<file path="src/rtl/axiDemo_package.sv">
// Shared AXI demo types: burst/response encodings, burst-generator status
// codes, burst-generator FSM states and the AXI 4KB page size.
package axiDemo_package;

  typedef enum logic [1:0] {
    FIXED = 2'b00,
    INCR  = 2'b01,
    WRAP  = 2'b10
  } axiBurstT;

  typedef enum logic [1:0] {
    OKAY   = 2'b00,
    EXOKAY = 2'b01,
    SLVERR = 2'b10,
    DECERR = 2'b11
  } axiRespT;

  typedef enum logic [1:0] {
    OK          = 2'b00,
    ID_MISMATCH = 2'b01,
    BOUNDARY    = 2'b10
  } burstGenStsT;

  typedef enum logic [1:0] {
    ST_IDLE,
    ST_XFER,
    ST_RESP,
    ST_REJ
  } gen_state_e;

  localparam int AXI_4KB = 4096;

endpackage

</file>
<file path="src/rtl/axi_wr_burst_gen_beat.sv">
// W-channel beat engine: beat counter, data pattern, wlast and the
// hold-while-stalled behaviour of the W payload.
module axi_wr_beat_gen #(
  parameter int DATA_W  = 32,
  parameter int LEN_W   = 8,
  parameter int PATTERN = 0
) (
  input  logic              clk,
  input  logic              rst_n,
  input  logic              start_i,
  input  logic [LEN_W-1:0]  len_i,
  input  logic [DATA_W-1:0] seed_i,
  input  logic              wready_i,
  output logic              wvalid_o,
  output logic [DATA_W-1:0] wdata_o,
  output logic              wlast_o,
  output logic              last_hs_o,
  output logic              done_o
);

  logic [LEN_W-1:0] k_q, k_d;
  logic             wvalid_q, wvalid_d;
  logic             done_q, done_d;
  logic             beat_hs;

  // Payload is a pure function of registered state, so it cannot move while stalled.
  assign wvalid_o  = wvalid_q;
  assign wlast_o   = wvalid_q && (k_q == len_i);
  assign wdata_o   = (PATTERN == 1) ? seed_i : seed_i + DATA_W'(k_q);
  assign beat_hs   = wvalid_q && wready_i;
  assign last_hs_o = beat_hs && wlast_o;
  assign done_o    = done_q;

  // Next-state for the beat counter and W valid/done flags.
  always_comb begin
    // NOTE: every variable gets a default first so no path leaves it unassigned (no latch).
    k_d      = k_q;
    wvalid_d = wvalid_q;
    done_d   = done_q;
    if (start_i) begin
      k_d      = '0;
      wvalid_d = 1'b1;
      done_d   = 1'b0;
    end else if (beat_hs) begin
      if (wlast_o) begin
        // The counter stops on the last beat, so len = 2^LEN_W-1 never wraps early.
        wvalid_d = 1'b0;
        done_d   = 1'b1;
      end else begin
        k_d = k_q + 1'b1;
      end
    end
  end

  // Beat-engine state registers.
  always_ff @(posedge clk or negedge rst_n) begin
    // NOTE: sequential state uses non-blocking assignments so all registers update together.
    if (!rst_n) begin
      k_q      <= '0;
      wvalid_q <= 1'b0;
      done_q   <= 1'b0;
    end else begin
      k_q      <= k_d;
      wvalid_q <= wvalid_d;
      done_q   <= done_d;
    end
  end

endmodule

</file>
<file path="src/rtl/axi_wr_burst_gen.sv">
// AXI write-burst generator: accepts one command, screens it against the 4KB
// page rule, drives AW and W concurrently and reports the B response.
module axi_wr_burst_gen
  import axiDemo_package::*;
#(
  parameter int ADDR_W  = 32,
  parameter int DATA_W  = 32,
  parameter int ID_W    = 4,
  parameter int LEN_W   = 8,
  parameter int PATTERN = 0
) (
  input  logic                clk,
  input  logic                rst_n,
  input  logic                cmd_valid,
  output logic                cmd_ready,
  input  logic [ADDR_W-1:0]   cmd_addr,
  input  logic [LEN_W-1:0]    cmd_len,
  input  logic [ID_W-1:0]     cmd_id,
  input  logic [DATA_W-1:0]   cmd_seed,
  output logic [ADDR_W-1:0]   awaddr,
  output logic [ID_W-1:0]     awid,
  output logic [LEN_W-1:0]    awlen,
  output logic [2:0]          awsize,
  output logic [1:0]          awburst,
  output logic                awvalid,
  input  logic                awready,
  output logic [DATA_W-1:0]   wdata,
  output logic [ID_W-1:0]     wid,
  output logic [DATA_W/8-1:0] wstrb,
  output logic                wlast,
  output logic                wvalid,
  input  logic                wready,
  input  logic [1:0]          bresp,
  input  logic [ID_W-1:0]     bid,
  input  logic                bvalid,
  output logic                bready,
  output logic                sts_valid,
  output logic [1:0]          sts_resp,
  output logic [1:0]          sts_code,
  output logic [ID_W-1:0]     sts_id
);

  localparam int         STRB_W = DATA_W / 8;
  localparam logic [2:0] AWSIZE = 3'($clog2(STRB_W));
  localparam int         SPAN_W = LEN_W + $clog2(STRB_W) + 14;

  gen_state_e        state_q, state_d;
  logic [ADDR_W-1:0] addr_q, addr_d;
  logic [LEN_W-1:0]  len_q, len_d;
  logic [ID_W-1:0]   id_q, id_d;
  logic [DATA_W-1:0] seed_q, seed_d;
  logic              aw_done_q, aw_done_d;
  logic              sts_valid_q, sts_valid_d;
  axiRespT           sts_resp_q, sts_resp_d;
  burstGenStsT       sts_code_q, sts_code_d;
  logic [ID_W-1:0]   sts_id_q, sts_id_d;
  logic              out_en_q;

  logic              start;
  logic              aw_hs;
  logic              w_last_hs;
  logic              w_done;
  logic [SPAN_W-1:0] span;
  logic              crosses_4kb;

  // Bytes touched from the page offset; anything past 4096 leaves the 4KB page.
  assign span        = SPAN_W'(cmd_addr[11:0]) + ((SPAN_W'(cmd_len) + SPAN_W'(1)) << AWSIZE);
  assign crosses_4kb = span > SPAN_W'(AXI_4KB);

  // out_en_q keeps cmd_ready low while reset is asserted.
  assign cmd_ready = (state_q == ST_IDLE) && out_en_q;
  assign awvalid   = (state_q == ST_XFER) && !aw_done_q;
  assign aw_hs     = awvalid && awready;
  assign awaddr    = addr_q;
  assign awid      = id_q;
  assign awlen     = len_q;
  assign awsize    = awvalid ? AWSIZE : 3'd0;
  assign awburst   = awvalid ? INCR : FIXED;
  assign wid       = id_q;
  assign wstrb     = wvalid ? '1 : '0;
  assign bready    = (state_q == ST_RESP);
  assign sts_valid = sts_valid_q;
  assign sts_resp  = sts_resp_q;
  assign sts_code  = sts_code_q;
  assign sts_id    = sts_id_q;

  axi_wr_beat_gen #(
    .DATA_W  (DATA_W),
    .LEN_W   (LEN_W),
    .PATTERN (PATTERN)
  ) u_beat (
    .clk       (clk),
    .rst_n     (rst_n),
    .start_i   (start),
    .len_i     (len_q),
    .seed_i    (seed_q),
    .wready_i  (wready),
    .wvalid_o  (wvalid),
    .wdata_o   (wdata),
    .wlast_o   (wlast),
    .last_hs_o (w_last_hs),
    .done_o    (w_done)
  );

  // FSM next-state, command latch, AW completion and status generation.
  always_comb begin
    state_d     = state_q;
    addr_d      = addr_q;
    len_d       = len_q;
    id_d        = id_q;
    seed_d      = seed_q;
    aw_done_d   = aw_done_q;
    sts_valid_d = 1'b0;
    sts_resp_d  = sts_resp_q;
    sts_code_d  = sts_code_q;
    sts_id_d    = sts_id_q;
    start       = 1'b0;
    unique case (state_q)
      ST_IDLE: begin
        if (cmd_valid && cmd_ready) begin
          addr_d    = cmd_addr;
          len_d     = cmd_len;
          id_d      = cmd_id;
          seed_d    = cmd_seed;
          aw_done_d = 1'b0;
          if (crosses_4kb) begin
            state_d = ST_REJ;
          end else begin
            state_d = ST_XFER;
            start   = 1'b1;
          end
        end
      end
      ST_XFER: begin
        if (aw_hs) aw_done_d = 1'b1;
        // AW and the last W beat may complete in either order or together.
        if ((aw_done_q || aw_hs) && (w_done || w_last_hs)) state_d = ST_RESP;
      end
      ST_RESP: begin
        if (bvalid) begin
          sts_valid_d = 1'b1;
          sts_resp_d  = axiRespT'(bresp);
          sts_code_d  = (bid != id_q) ? ID_MISMATCH : OK;
          sts_id_d    = id_q;
          state_d     = ST_IDLE;
        end
      end
      ST_REJ: begin
        sts_valid_d = 1'b1;
        sts_resp_d  = SLVERR;
        sts_code_d  = BOUNDARY;
        sts_id_d    = id_q;
        state_d     = ST_IDLE;
      end
      default: state_d = ST_IDLE;
    endcase
  end

  // Control and status registers; reset abandons any burst without a status.
  always_ff @(posedge clk or negedge rst_n) begin
    if (!rst_n) begin
      state_q     <= ST_IDLE;
      addr_q      <= '0;
      len_q       <= '0;
      id_q        <= '0;
      seed_q      <= '0;
      aw_done_q   <= 1'b0;
      sts_valid_q <= 1'b0;
      sts_resp_q  <= OKAY;
      sts_code_q  <= OK;
      sts_id_q    <= '0;
      out_en_q    <= 1'b0;
    end else begin
      state_q     <= state_d;
      addr_q      <= addr_d;
      len_q       <= len_d;
      id_q        <= id_d;
      seed_q      <= seed_d;
      aw_done_q   <= aw_done_d;
      sts_valid_q <= sts_valid_d;
      sts_resp_q  <= sts_resp_d;
      sts_code_q  <= sts_code_d;
      sts_id_q    <= sts_id_d;
      out_en_q    <= 1'b1;
    end
  end

endmodule
</file>
<file path="config.mk">
export PLATFORM = ihp-sg13g2
export DESIGN_NAME = axi_wr_burst_gen
export DESIGN_NICKNAME = d
export VERILOG_FILES = /design/src/rtl/axiDemo_package.sv /design/src/rtl/axi_wr_burst_gen_beat.sv /design/src/rtl/axi_wr_burst_gen.sv
export SDC_FILE = /design/constraint.sdc
export NUM_CORES = 1
export LEC_CHECK = 0
export ABC_AREA = 1
export BUFFER_PORTS_ARGS = -buffer_cell sg13g2_buf_2
export CAP_MARGIN = 20
export CORE_MARGIN = 20
export CORE_UTILIZATION = 25
export DETAILED_ROUTE_END_ITERATION = 7
export PLACE_DENSITY = 0.46
export SLEW_MARGIN = 25
export SYNTH_ARGS = -nofsm -noshare
export SYNTH_HDL_FRONTEND = slang
export SYNTH_HIERARCHICAL = 1
export SYNTH_SLANG_ARGS = --single-unit
</file>
<file path="constraint.sdc">
create_clock -name clk -period 5.5 [get_ports clk]
set_input_delay 1.1 -clock clk [delete_from_list [all_inputs] [get_ports clk]]
set_output_delay 1.1 -clock clk [all_outputs]
set_load 0.05 [all_outputs]
</file>
<file path="ihp-sg13g2_excerpts/config.mk">
# Some lines of ihp-sg13g2/config.mk
# A value set with ?= is a default, which the design's own settings replace.
export DONT_USE_CELLS += \
sg13g2_lgcp_1 \
sg13g2_sighold \
sg13g2_slgcp_1 \
sg13g2_dfrbp_2
export IO_PLACER_V ?= Metal2
export IO_PLACER_H ?= Metal3
export CORE_MARGIN ?= 17.5
export PLACE_DENSITY ?= 0.65
export MIN_ROUTING_LAYER    ?= Metal2
export MAX_ROUTING_LAYER    ?= Metal5
</file>
<file path="ihp-sg13g2_excerpts/tech.lef">
# Some lines of ihp-sg13g2/lef/sg13g2_tech.lef
LAYER Metal2
  TYPE ROUTING ;
  DIRECTION VERTICAL ;
  PITCH 0.48 ;
  WIDTH 0.20 ;
END Metal2
LAYER Metal3
  TYPE ROUTING ;
  DIRECTION HORIZONTAL ;
  PITCH 0.42 ;
  WIDTH 0.20 ;
END Metal3
LAYER Metal4
  TYPE ROUTING ;
  DIRECTION VERTICAL ;
  PITCH 0.48 ;
  WIDTH 0.20 ;
END Metal4
LAYER Metal5
  TYPE ROUTING ;
  DIRECTION HORIZONTAL ;
  PITCH 0.42 ;
  WIDTH 0.20 ;
END Metal5
# Some lines of ihp-sg13g2/lef/sg13g2_stdcell.lef
SITE CoreSite
  CLASS CORE ;
  SIZE 0.48 BY 3.78 ;
END CoreSite
</file>
<file path="ihp-sg13g2_excerpts/setRC.tcl">
# Some lines of ihp-sg13g2/setRC.tcl
# kohm/um and pF/um, for estimates until the routed wires are extracted.
set_layer_rc -layer Metal2 -resistance 2.53519E-03 -capacitance 1.69121E-04
set_layer_rc -layer Metal3 -resistance 1.54329E-03 -capacitance 1.82832E-04
set_layer_rc -layer Metal4 -resistance 6.31424E-04 -capacitance 1.66454E-04
set_layer_rc -layer Metal5 -resistance 6.84051E-04 -capacitance 8.57431E-05
set_wire_rc -signal -resistance 2.07259E-03 -capacitance 1.73072E-04
set_wire_rc -clock -resistance 2.48603E-03 -capacitance 1.44812E-04
</file>
<file path="ihp-sg13g2_excerpts/cells.lib">
/* An excerpt, not the whole library; the values are those that the flow read. Cells: for some kinds
   of gate, the type with the most instances after synthesis. It also covers part of the worst setup
   path after layout. Some of that path's arcs have their delay table, with only the index points
   near the path's slews and loads. Where several tables fit an arc's edges, the slowest sets its
   delay; tables that set no delay on this path are left out. Everything else is left out. */
/* ihp-sg13g2/lib/sg13g2_stdcell_typ_1p20V_25C.lib */
library (sg13g2_stdcell_typ_1p20V_25C) {
  delay_model : table_lookup;
  capacitive_load_unit (1,pf);
  leakage_power_unit : "1pW";
  time_unit : "1ns";
  voltage_unit : "1V";
  input_threshold_pct_fall : 50;
  input_threshold_pct_rise : 50;
  nom_temperature : 25;
  nom_voltage : 1.2;
  output_threshold_pct_fall : 50;
  output_threshold_pct_rise : 50;
  slew_lower_threshold_pct_fall : 20;
  slew_lower_threshold_pct_rise : 20;
  slew_upper_threshold_pct_fall : 80;
  slew_upper_threshold_pct_rise : 80;
  operating_conditions (sg13g2_stdcell_typ_1p20V_25C) {
    process : 1;
    temperature : 25;
    voltage : 1.2;
  }
  lu_table_template (TIMING_DELAY_7x7ds1) {
    variable_1 : input_net_transition;
    variable_2 : total_output_net_capacitance;
  }
  cell (sg13g2_buf_2) {
    area : 9.072;
    pin (X) {
      direction : "output";
      function : "A";
      max_capacitance : 0.6;
      timing () {
        related_pin : "A";
        timing_sense : positive_unate;
        timing_type : combinational;
        cell_fall (TIMING_DELAY_7x7ds1) {
          index_1 ("0.0186, 0.0966");
          index_2 ("0.0468, 0.078, 0.1296");
          values ( \
            "0.122568, 0.157706, 0.215185", \
            "0.160149, 0.195372, 0.252816" \
          );
        }
      }
    }
    pin (A) {
      direction : "input";
      capacitance : 0.00261926;
    }
  }
  cell (sg13g2_dfrbpq_1) {
    area : 48.9888;
    cell_leakage_power : 510.516;
    pin (Q) {
      direction : "output";
      function : "IQ";
      max_capacitance : 0.3;
      timing () {
        related_pin : "CLK";
        timing_sense : non_unate;
        timing_type : rising_edge;
        cell_rise (TIMING_DELAY_7x7ds1) {
          index_1 ("0.0186, 0.0966");
          index_2 ("0.0234, 0.039");
          values ( \
            "0.221556, 0.264872", \
            "0.259702, 0.303134" \
          );
        }
      }
    }
    pin (CLK) {
      direction : "input";
      capacitance : 0.00276968;
    }
    pin (D) {
      direction : "input";
      capacitance : 0.00141962;
    }
    pin (RESET_B) {
      direction : "input";
      capacitance : 0.00508666;
    }
    ff (IQ,IQN) {
      clear : "RESET_B'";
      clocked_on : "CLK";
      next_state : "D";
    }
  }
  cell (sg13g2_inv_1) {
    area : 5.4432;
    cell_leakage_power : 63.0032;
    pin (Y) {
      direction : "output";
      function : "!(A)";
      max_capacitance : 0.3;
    }
    pin (A) {
      direction : "input";
      capacitance : 0.00286745;
    }
  }
  cell (sg13g2_mux2_1) {
    area : 18.144;
    cell_leakage_power : 246.339;
    pin (X) {
      direction : "output";
      function : "(!S*A0)+(S*A1)";
      max_capacitance : 0.3;
    }
    pin (A0) {
      direction : "input";
      capacitance : 0.00278055;
    }
    pin (A1) {
      direction : "input";
      capacitance : 0.00288461;
    }
    pin (S) {
      direction : "input";
      capacitance : 0.00505031;
    }
  }
  cell (sg13g2_nand2_1) {
    area : 7.2576;
    cell_leakage_power : 81.2456;
    pin (Y) {
      direction : "output";
      function : "!(A*B)";
      max_capacitance : 0.3;
      timing () {
        related_pin : "A";
        timing_sense : negative_unate;
        timing_type : combinational;
        cell_rise (TIMING_DELAY_7x7ds1) {
          index_1 ("0.0186, 0.0966");
          index_2 ("0.001, 0.0234, 0.039");
          values ( \
            "0.022718, 0.0868603, 0.130096", \
            "0.0437056, 0.129513, 0.174291" \
          );
        }
      }
    }
    pin (A) {
      direction : "input";
      capacitance : 0.00288593;
    }
    pin (B) {
      direction : "input";
      capacitance : 0.00297812;
    }
  }
  cell (sg13g2_nand2_2) {
    area : 10.8864;
    pin (Y) {
      direction : "output";
      function : "!(A*B)";
      max_capacitance : 0.6;
      timing () {
        related_pin : "A";
        timing_sense : negative_unate;
        timing_type : combinational;
        cell_rise (TIMING_DELAY_7x7ds1) {
          index_1 ("0.0186, 0.0966, 0.174, 0.3294");
          index_2 ("0.001, 0.0468, 0.078");
          values ( \
            "0.0204448, 0.0866931, 0.130066", \
            "0.0389719, 0.129352, 0.17423", \
            "0.0479238, 0.162963, 0.213153", \
            "0.0586559, 0.215349, 0.278572" \
          );
        }
      }
    }
    pin (A) {
      direction : "input";
      capacitance : 0.00559162;
    }
    pin (B) {
      direction : "input";
      capacitance : 0.00571313;
    }
  }
  cell (sg13g2_nor3_2) {
    area : 16.3296;
    pin (Y) {
      direction : "output";
      function : "!(A+B+C)";
      max_capacitance : 0.6;
      timing () {
        related_pin : "C";
        timing_sense : negative_unate;
        timing_type : combinational;
        cell_rise (TIMING_DELAY_7x7ds1) {
          index_1 ("0.0966, 0.174, 0.3294");
          index_2 ("0.001, 0.0468, 0.078");
          values ( \
            "0.0695274, 0.282839, 0.420789", \
            "0.0837911, 0.313448, 0.451341", \
            "0.103388, 0.372808, 0.514885" \
          );
        }
      }
    }
    pin (A) {
      direction : "input";
      capacitance : 0.00575969;
    }
    pin (B) {
      direction : "input";
      capacitance : 0.0057518;
    }
    pin (C) {
      direction : "input";
      capacitance : 0.00557185;
    }
  }
  cell (sg13g2_o21ai_1) {
    area : 9.072;
    pin (Y) {
      direction : "output";
      function : "!((A1+A2)*B1)";
      max_capacitance : 0.3;
      timing () {
        related_pin : "A1";
        timing_sense : negative_unate;
        timing_type : combinational;
        cell_rise (TIMING_DELAY_7x7ds1) {
          index_1 ("0.0186, 0.0966");
          index_2 ("0.001, 0.0234, 0.039");
          values ( \
            "0.0668415, 0.223627, 0.330984", \
            "0.0953483, 0.256032, 0.363672" \
          );
        }
      }
    }
    pin (A1) {
      direction : "input";
      capacitance : 0.00337155;
    }
    pin (A2) {
      direction : "input";
      capacitance : 0.0033406;
    }
    pin (B1) {
      direction : "input";
      capacitance : 0.00320963;
    }
  }
  cell (sg13g2_xnor2_1) {
    area : 14.5152;
    pin (Y) {
      direction : "output";
      function : "!(A^B)";
      max_capacitance : 0.3;
      timing () {
        related_pin : "B";
        timing_sense : positive_unate;
        timing_type : combinational;
        when : "A";
        cell_fall (TIMING_DELAY_7x7ds1) {
          index_1 ("0.0186, 0.0966, 0.174, 0.3294");
          index_2 ("0.001, 0.0234, 0.039");
          values ( \
            "0.0719399, 0.16319, 0.226812", \
            "0.103958, 0.197621, 0.261463", \
            "0.124748, 0.219568, 0.283388", \
            "0.154555, 0.252014, 0.315671" \
          );
        }
      }
    }
    pin (A) {
      direction : "input";
      capacitance : 0.00562179;
    }
    pin (B) {
      direction : "input";
      capacitance : 0.00508831;
    }
  }
}
</file>
### Word-level counts from Yosys, hierarchy flattened

Index checks and enable logic that the tools add are counted.

* register bits: 99
* input bits: 88
* word-level logic and storage cells: 83

* add/sub/neg operators: 4
* $lt $le $gt $ge: 1
* eq/ne operators: 10
* mux-type cells: 32
* reduce and logical (&&, ||, !) cells: 22

Operators by type and width (number)
* $add 32x8->32: 1
* $mux 8: 3
* $mux 1: 14
* $mux 2: 7
* $add 12x11->13: 1
* $gt 13x13->1 const B: 1
* $add 8x1->9 const B: 1
* $add 8x1->8 const B: 1
* $eq 8x8->1: 1
* $logic_and 1x1->1: 8
* $mux 4: 2
* $pmux 2 s2: 2
* $pmux 2 s4: 1
* $pmux 4 s2: 1
* $reduce_and 2->1: 4
* $reduce_bool 2->1: 4
* $ne 2x2->1 const B: 3
* $reduce_and 3->1: 2
* $eq 2x2->1 const B: 2
* $ne 2x1->1 const B: 2
* $ne 4x4->1: 1
* $pmux 1 s2: 2
* $eq 2x1->1 const B: 1
* $logic_not 2->1: 1
* 2 further kinds: 3

### Longest topological paths before layout

* word-level depth: 8
* gate-level depth with buffers: 19
* depth with buffers taken out: 18

### By module

Netlist, hierarchy kept.

By module, submodules not included
* axi_wr_burst_gen: instances 1, cells each 347, area an instance 7119.7 sq um, seq. area each 4360.0 sq um
* axi_wr_beat_gen: instances 1, cells each 193, area an instance 2159.1 sq um, seq. area each 489.9 sq um

### Worst setup path after synthesis

No wires, ideal clock.

* kind: register to output
* start: register u_beat.k_q[0]
* end: output wdata[29]
* arrival: 2.150 ns
* required time: 4.400 ns
* slack: 2.250 ns
* stages on the path, launching flop included: 15
* buffers on the path: 0
* cell sequence: dfrbpq_1 -> nand2_2 -> o21ai_1 -> nand2_2 -> nand2_2 -> nand3_1 -> nand2_1 -> nand3_1 -> nand2_2 -> nand4_1 -> nor3_2 -> nand4_1 -> nor3_2 -> nand3_1 -> xnor2_1

* longest elaborated chain between the ends: 1

RTL lines
* from (decl): line axi_wr_burst_gen_beat.sv:21 `logic [LEN_W-1:0] k_q, k_d;`
* from (signal assigned): line axi_wr_burst_gen_beat.sv:63 `k_q <= k_d;`
* $add 32x8->32: line axi_wr_burst_gen_beat.sv:29 `assign wdata_o = (PATTERN == 1) ? seed_i : seed_i + DATA_W'(k_q);`
* to (decl): line axi_wr_burst_gen.sv:27 `output logic [DATA_W-1:0] wdata,`

No other way between the ends.

### Worst setup path in the final report

Ends and elaborated chain as after synthesis.

### Cells and area after synthesis, for the excerpt's cell types

Cells by type
* dfrbpq_1: number 99, total area 4849.9 sq um
* nand2_1: number 68, total area 493.5 sq um
* mux2_1: number 59, total area 1070.5 sq um
* inv_1: number 54, total area 293.9 sq um
* xnor2_1: number 30, total area 435.5 sq um
* o21ai_1: number 23, total area 208.7 sq um
* nand2_2: number 11, total area 119.8 sq um
* nor3_2: number 2, total area 32.7 sq um
* types not in the excerpt (27): number 194, total area 1774.4 sq um
* all cells: number 540, total area 9278.8 sq um

### Slew, load and delay along the final worst setup path

Loads are pin plus wire capacitance. Wire resistance can move a delay away from a plain table lookup.

* kind: register to output
* clock arrival at the launching flip-flop: 0.2910 ns

Arcs
* dfrbpq_1: arc CLK to Q, edges rise to rise, wire delay to the input 0.0000 ns, input transition 0.0292 ns, fanout 4, load 0.0234 pF, cell delay 0.2267 ns, arrival at the output 0.5177 ns
* nand2_2: arc A to Y, edges rise to fall, wire delay to the input 0.0002 ns, input transition 0.1012 ns, fanout 2, load 0.0116 pF, cell delay 0.0778 ns, arrival at the output 0.5958 ns
* o21ai_1: arc A1 to Y, edges fall to rise, wire delay to the input 0.0001 ns, input transition 0.0580 ns, fanout 2, load 0.0118 pF, cell delay 0.1574 ns, arrival at the output 0.7532 ns
* nand2_2: arc A to Y, edges rise to fall, wire delay to the input 0.0001 ns, input transition 0.1469 ns, fanout 2, load 0.0096 pF, cell delay 0.0822 ns, arrival at the output 0.8355 ns
* nand2_2: arc A to Y, edges fall to rise, wire delay to the input 0.0001 ns, input transition 0.0598 ns, fanout 2, load 0.0081 pF, cell delay 0.0424 ns, arrival at the output 0.8779 ns
* nand3_1: arc A to Y, edges rise to fall, wire delay to the input 0.0000 ns, input transition 0.0334 ns, fanout 2, load 0.0066 pF, cell delay 0.0836 ns, arrival at the output 0.9616 ns
* nand2_1: arc A to Y, edges fall to rise, wire delay to the input 0.0001 ns, input transition 0.0778 ns, fanout 2, load 0.0074 pF, cell delay 0.0616 ns, arrival at the output 1.0232 ns
* nand3_1: arc A to Y, edges rise to fall, wire delay to the input 0.0001 ns, input transition 0.0492 ns, fanout 2, load 0.0095 pF, cell delay 0.1072 ns, arrival at the output 1.1304 ns
* nand2_2: arc A to Y, edges fall to rise, wire delay to the input 0.0001 ns, input transition 0.1034 ns, fanout 3, load 0.0145 pF, cell delay 0.0669 ns, arrival at the output 1.1974 ns
* nand4_1: arc A to Y, edges rise to fall, wire delay to the input 0.0002 ns, input transition 0.0526 ns, fanout 4, load 0.0209 pF, cell delay 0.2304 ns, arrival at the output 1.4280 ns
* nor3_2: arc C to Y, edges fall to rise, wire delay to the input 0.0003 ns, input transition 0.2549 ns, fanout 6, load 0.0258 pF, cell delay 0.2294 ns, arrival at the output 1.6576 ns
* nand4_1: arc A to Y, edges rise to fall, wire delay to the input 0.0005 ns, input transition 0.2169 ns, fanout 4, load 0.0191 pF, cell delay 0.2787 ns, arrival at the output 1.9368 ns
* nor3_2: arc C to Y, edges fall to rise, wire delay to the input 0.0003 ns, input transition 0.2575 ns, fanout 8, load 0.0333 pF, cell delay 0.2708 ns, arrival at the output 2.2079 ns
* nand3_1: arc A to Y, edges rise to fall, wire delay to the input 0.0004 ns, input transition 0.2626 ns, fanout 2, load 0.0084 pF, cell delay 0.1601 ns, arrival at the output 2.3684 ns
* xnor2_1: arc B to Y, edges fall to fall, wire delay to the input 0.0000 ns, input transition 0.1303 ns, fanout 1, load 0.0033 pF, cell delay 0.1228 ns, arrival at the output 2.4913 ns
* buf_2: arc A to X, edges fall to fall, wire delay to the input 0.0000 ns, input transition 0.0439 ns, fanout 1, load 0.0550 pF, cell delay 0.1434 ns, arrival at the output 2.6347 ns

* arrival: 2.6356 ns
* required time: 4.4000 ns
* slack: 1.7644 ns

==> run metrics <==
Worst IR Drop VDD 0.00443 V; Final ANT Viol Nets 0; hpwl dp 17900 µm; Worst Path Required 4.40 ns; sum of negative setup slack 0 ns; gr ovfl total 0; HP Class flop to flop; port bufs 187; Critical Path Fanout Max 8; CP max stage delay 0.28 ns; CTS tree built; largest net degree at the start of global routing 17; final hold slack 0.288 ns; final setup skew 0.0129 ns; IO Count 191; Clock Sink Count 99; vias in the first global route 4622; n_diodes 0; Die Y 233 µm; post-CTS setup buffer count 0; syn avg cell area 17.2 µm²; #FFs+latches synth 99; Ys Warns 4; max-cap violation count 0; outcome finished, violations left; CP most frequent cell nand2_2; crit-path cells nand2_2 > o21ai_1 > nand2_2 > nand2_2 > nand3_1 > nand2_1 > nand3_1 > nand2_2 > nand4_1 > nor3_2 > nand4_1 > nor3_2 > nand3_1 > xnor2_1 > buf_2; DR iter-0 viols 154; pins over their fanout limit 1; number of H-tree levels 4; first-pass GRT wire length 32700 µm; initial core utilization 25.5%; Tap Count 0; clock latency on the worst-skew pair 0.30 ns; initial antenna violation count 0; leading cell types by count after synthesis 99 x dfrbpq_1, 68 x nand2_1, 59 x mux2_1; full die area 54100 µm²; data arrival time of the worst path 2.64 ns; leak pwr 1.59 µW; Yosys cell types 35; failing checks max-fanout violations; Sw Ratio 36.9%; final period utilization 67.9%; DR DRC count 0; unrepaired setup endpoints after global routing false; main area contributors after synthesis dfrbpq_1 52%, mux2_1 12%, nand2_1 5.3%; CTS Buf Count 17; Die Width 233 µm; number of vias in the routed layout 4131; worst-margin pin slew 0.355 ns; RePlAce Congestion 0.565; top cell family by delay on the critical path simple AND/OR/NAND/NOR gates; Pwr Density 315 nW/µm²; CTS root buffer buf_8; area leader, netlist dfrbpq_1; DRT Pass-1 Iters 4; ratio of cells with drive above 1 in the final layout 29.6%; Mapped Area 9280 µm²; routed len/inst 28.4 µm; sequential fraction of the synthesis area 52.3%; internal power 2360 µW; power share of the clock group 18.0%; FMAX 0.268 GHz; finished layout cell area 11900 µm²; Nets 843; Startpoint Class flop; core area 36400 µm²; Final Critical Period 3.74 ns; fin worst setup slack 1.76 ns; placed inst area 11000 µm²; Cell Rows 50; crit path kind flop to output port; clk slew on worst S/H paths 0.03 ns; relative slew slack 85.8%; Synth Flop Type dfrbpq_1; logic gate share of total power 39.6%; setup violators final 0; PostCTS Resize Cnt 0; pre-CTS WS 2.00 ns; All-Layer GR Usage 5.40%; critical path's slowest cell nand4_1; Mapped Cells 540; most numerous cell in the Yosys netlist dfrbpq_1; vias per inst 5.39; hold-fix buffers at CTS 0; final wirelength 21700 µm; Buf/Inv on CP 1; Clock Path Buffers 2; critical path endpoint category output port; post-layout util 32.6%; P&R area growth vs syn 27.8%; Flop pwr share 42.4%; final count of hold timing violations 0; fin. max-slew vios 0; Yosys top cell area share 52.3%; sw power 1380 µW
## flip-flops by register name (all words and copies together) (netlist names), 4 cells and up
name and count:
seed_q 32, awlen 8, u_beat/k_q 8, awaddr 32, awid 4, sts_id 4
## worst reg2reg max path: cells and delay by family, from the launching register on
kind            cells  stage delay (ns)
buf+inv             5             1.06
simple gates        4             0.42
flops               1             0.24
compound gates      1             0.05
## per-layer routing
layer / wire [µm] / up-vias / track usage, % / part of all wire, %
Metal1: - / 2273 / - / -
Metal2: 10800 / 1841 / 11.8 / 50
Metal3: 10900 / 17 / 9.92 / 50
Metal4: 75 / 0 / 0 / 0.34
Metal5: 0 / - / 0 / 0
## area by class of cell
cell class / instances / area (µm²)
fillers: 2449 / 24500
tie cells: 4 / 29.0
multi-input cells: 357 / 3920
clock inverters: 13 / 70.8
flip-flops and latches: 99 / 4850
clock buffers: 17 / 749
repair buffers: 220 / 1940
inverters: 56 / 308
## per-stage QoR
step	power (µW)	std cells
floorplan	2640	542
global placement	3110	736
detailed placement	3100	736
CTS	3790	766
global route	3940	766
finish	3740	766
## final timing paths
kind / cells after the start / start / slack [ns] / end
max reg2reg: 10 / state_q[1]$_DFFE_PN0P_ / 3.60 / awaddr[0]$_DFFE_PN0P_
min reg2reg: 2 / awaddr[9]$_DFFE_PN0P_ / 0.29 / awaddr[9]$_DFFE_PN0P_
min: 2 / awaddr[9]$_DFFE_PN0P_ / 0.29 / awaddr[9]$_DFFE_PN0P_
max in group asynchronous: 5 / rst_n / 3.41 / awaddr[30]$_DFFE_PN0P_
max: 15 / u_beat/k_q[0]$_DFFE_PN0P_ / 1.76 / wdata[29]
min in group asynchronous: 1 / rst_n / 1.02 / awaddr[20]$_DFFE_PN0P_
## power groups by stage
stage	combinational, µW	clock, µW	sequential, µW
2_1_floorplan	786	0	1850
3_3_place_gp	1510	0	1600
3_5_place_dp	1500	0	1600
4_1_cts	1510	692	1590
5_1_grt	1590	723	1620
6_report	1480	674	1580
## logic make-up after synthesis
family	synth area share (%)
AO/OA/AOI/OAI	6.34
XOR/XNOR	6.41
buffers and inverters	5.36
flip-flops	52.3
multiplexers	11.8
other	0.156
AND/OR/NAND/NOR	17.7
## layout by cell type, fill, tap and decap left out, drive strengths merged
| cell type | instances |
|---|---|
| tiehi | 1 |
| dfrbpq | 99 |
| a221oi | 2 |
| nor2 | 45 |
| mux2 | 60 |
| and4 | 1 |
| nand2 | 79 |
| nor2b | 11 |
| nor3 | 15 |
| nand2b | 10 |
| a22oi | 1 |
| or2 | 3 |
| xor2 | 11 |
| nand3b | 1 |
| nor4 | 3 |
| and2 | 4 |
| xnor2 | 30 |
| a21oi | 34 |
| nand3 | 13 |
| inv | 69 |
| and3 | 1 |
| o21ai | 23 |
| buf | 237 |
| a21o | 2 |
| tielo | 3 |
| nand4 | 8 |
No activity file was read; power rests on OpenSTA's default activity.
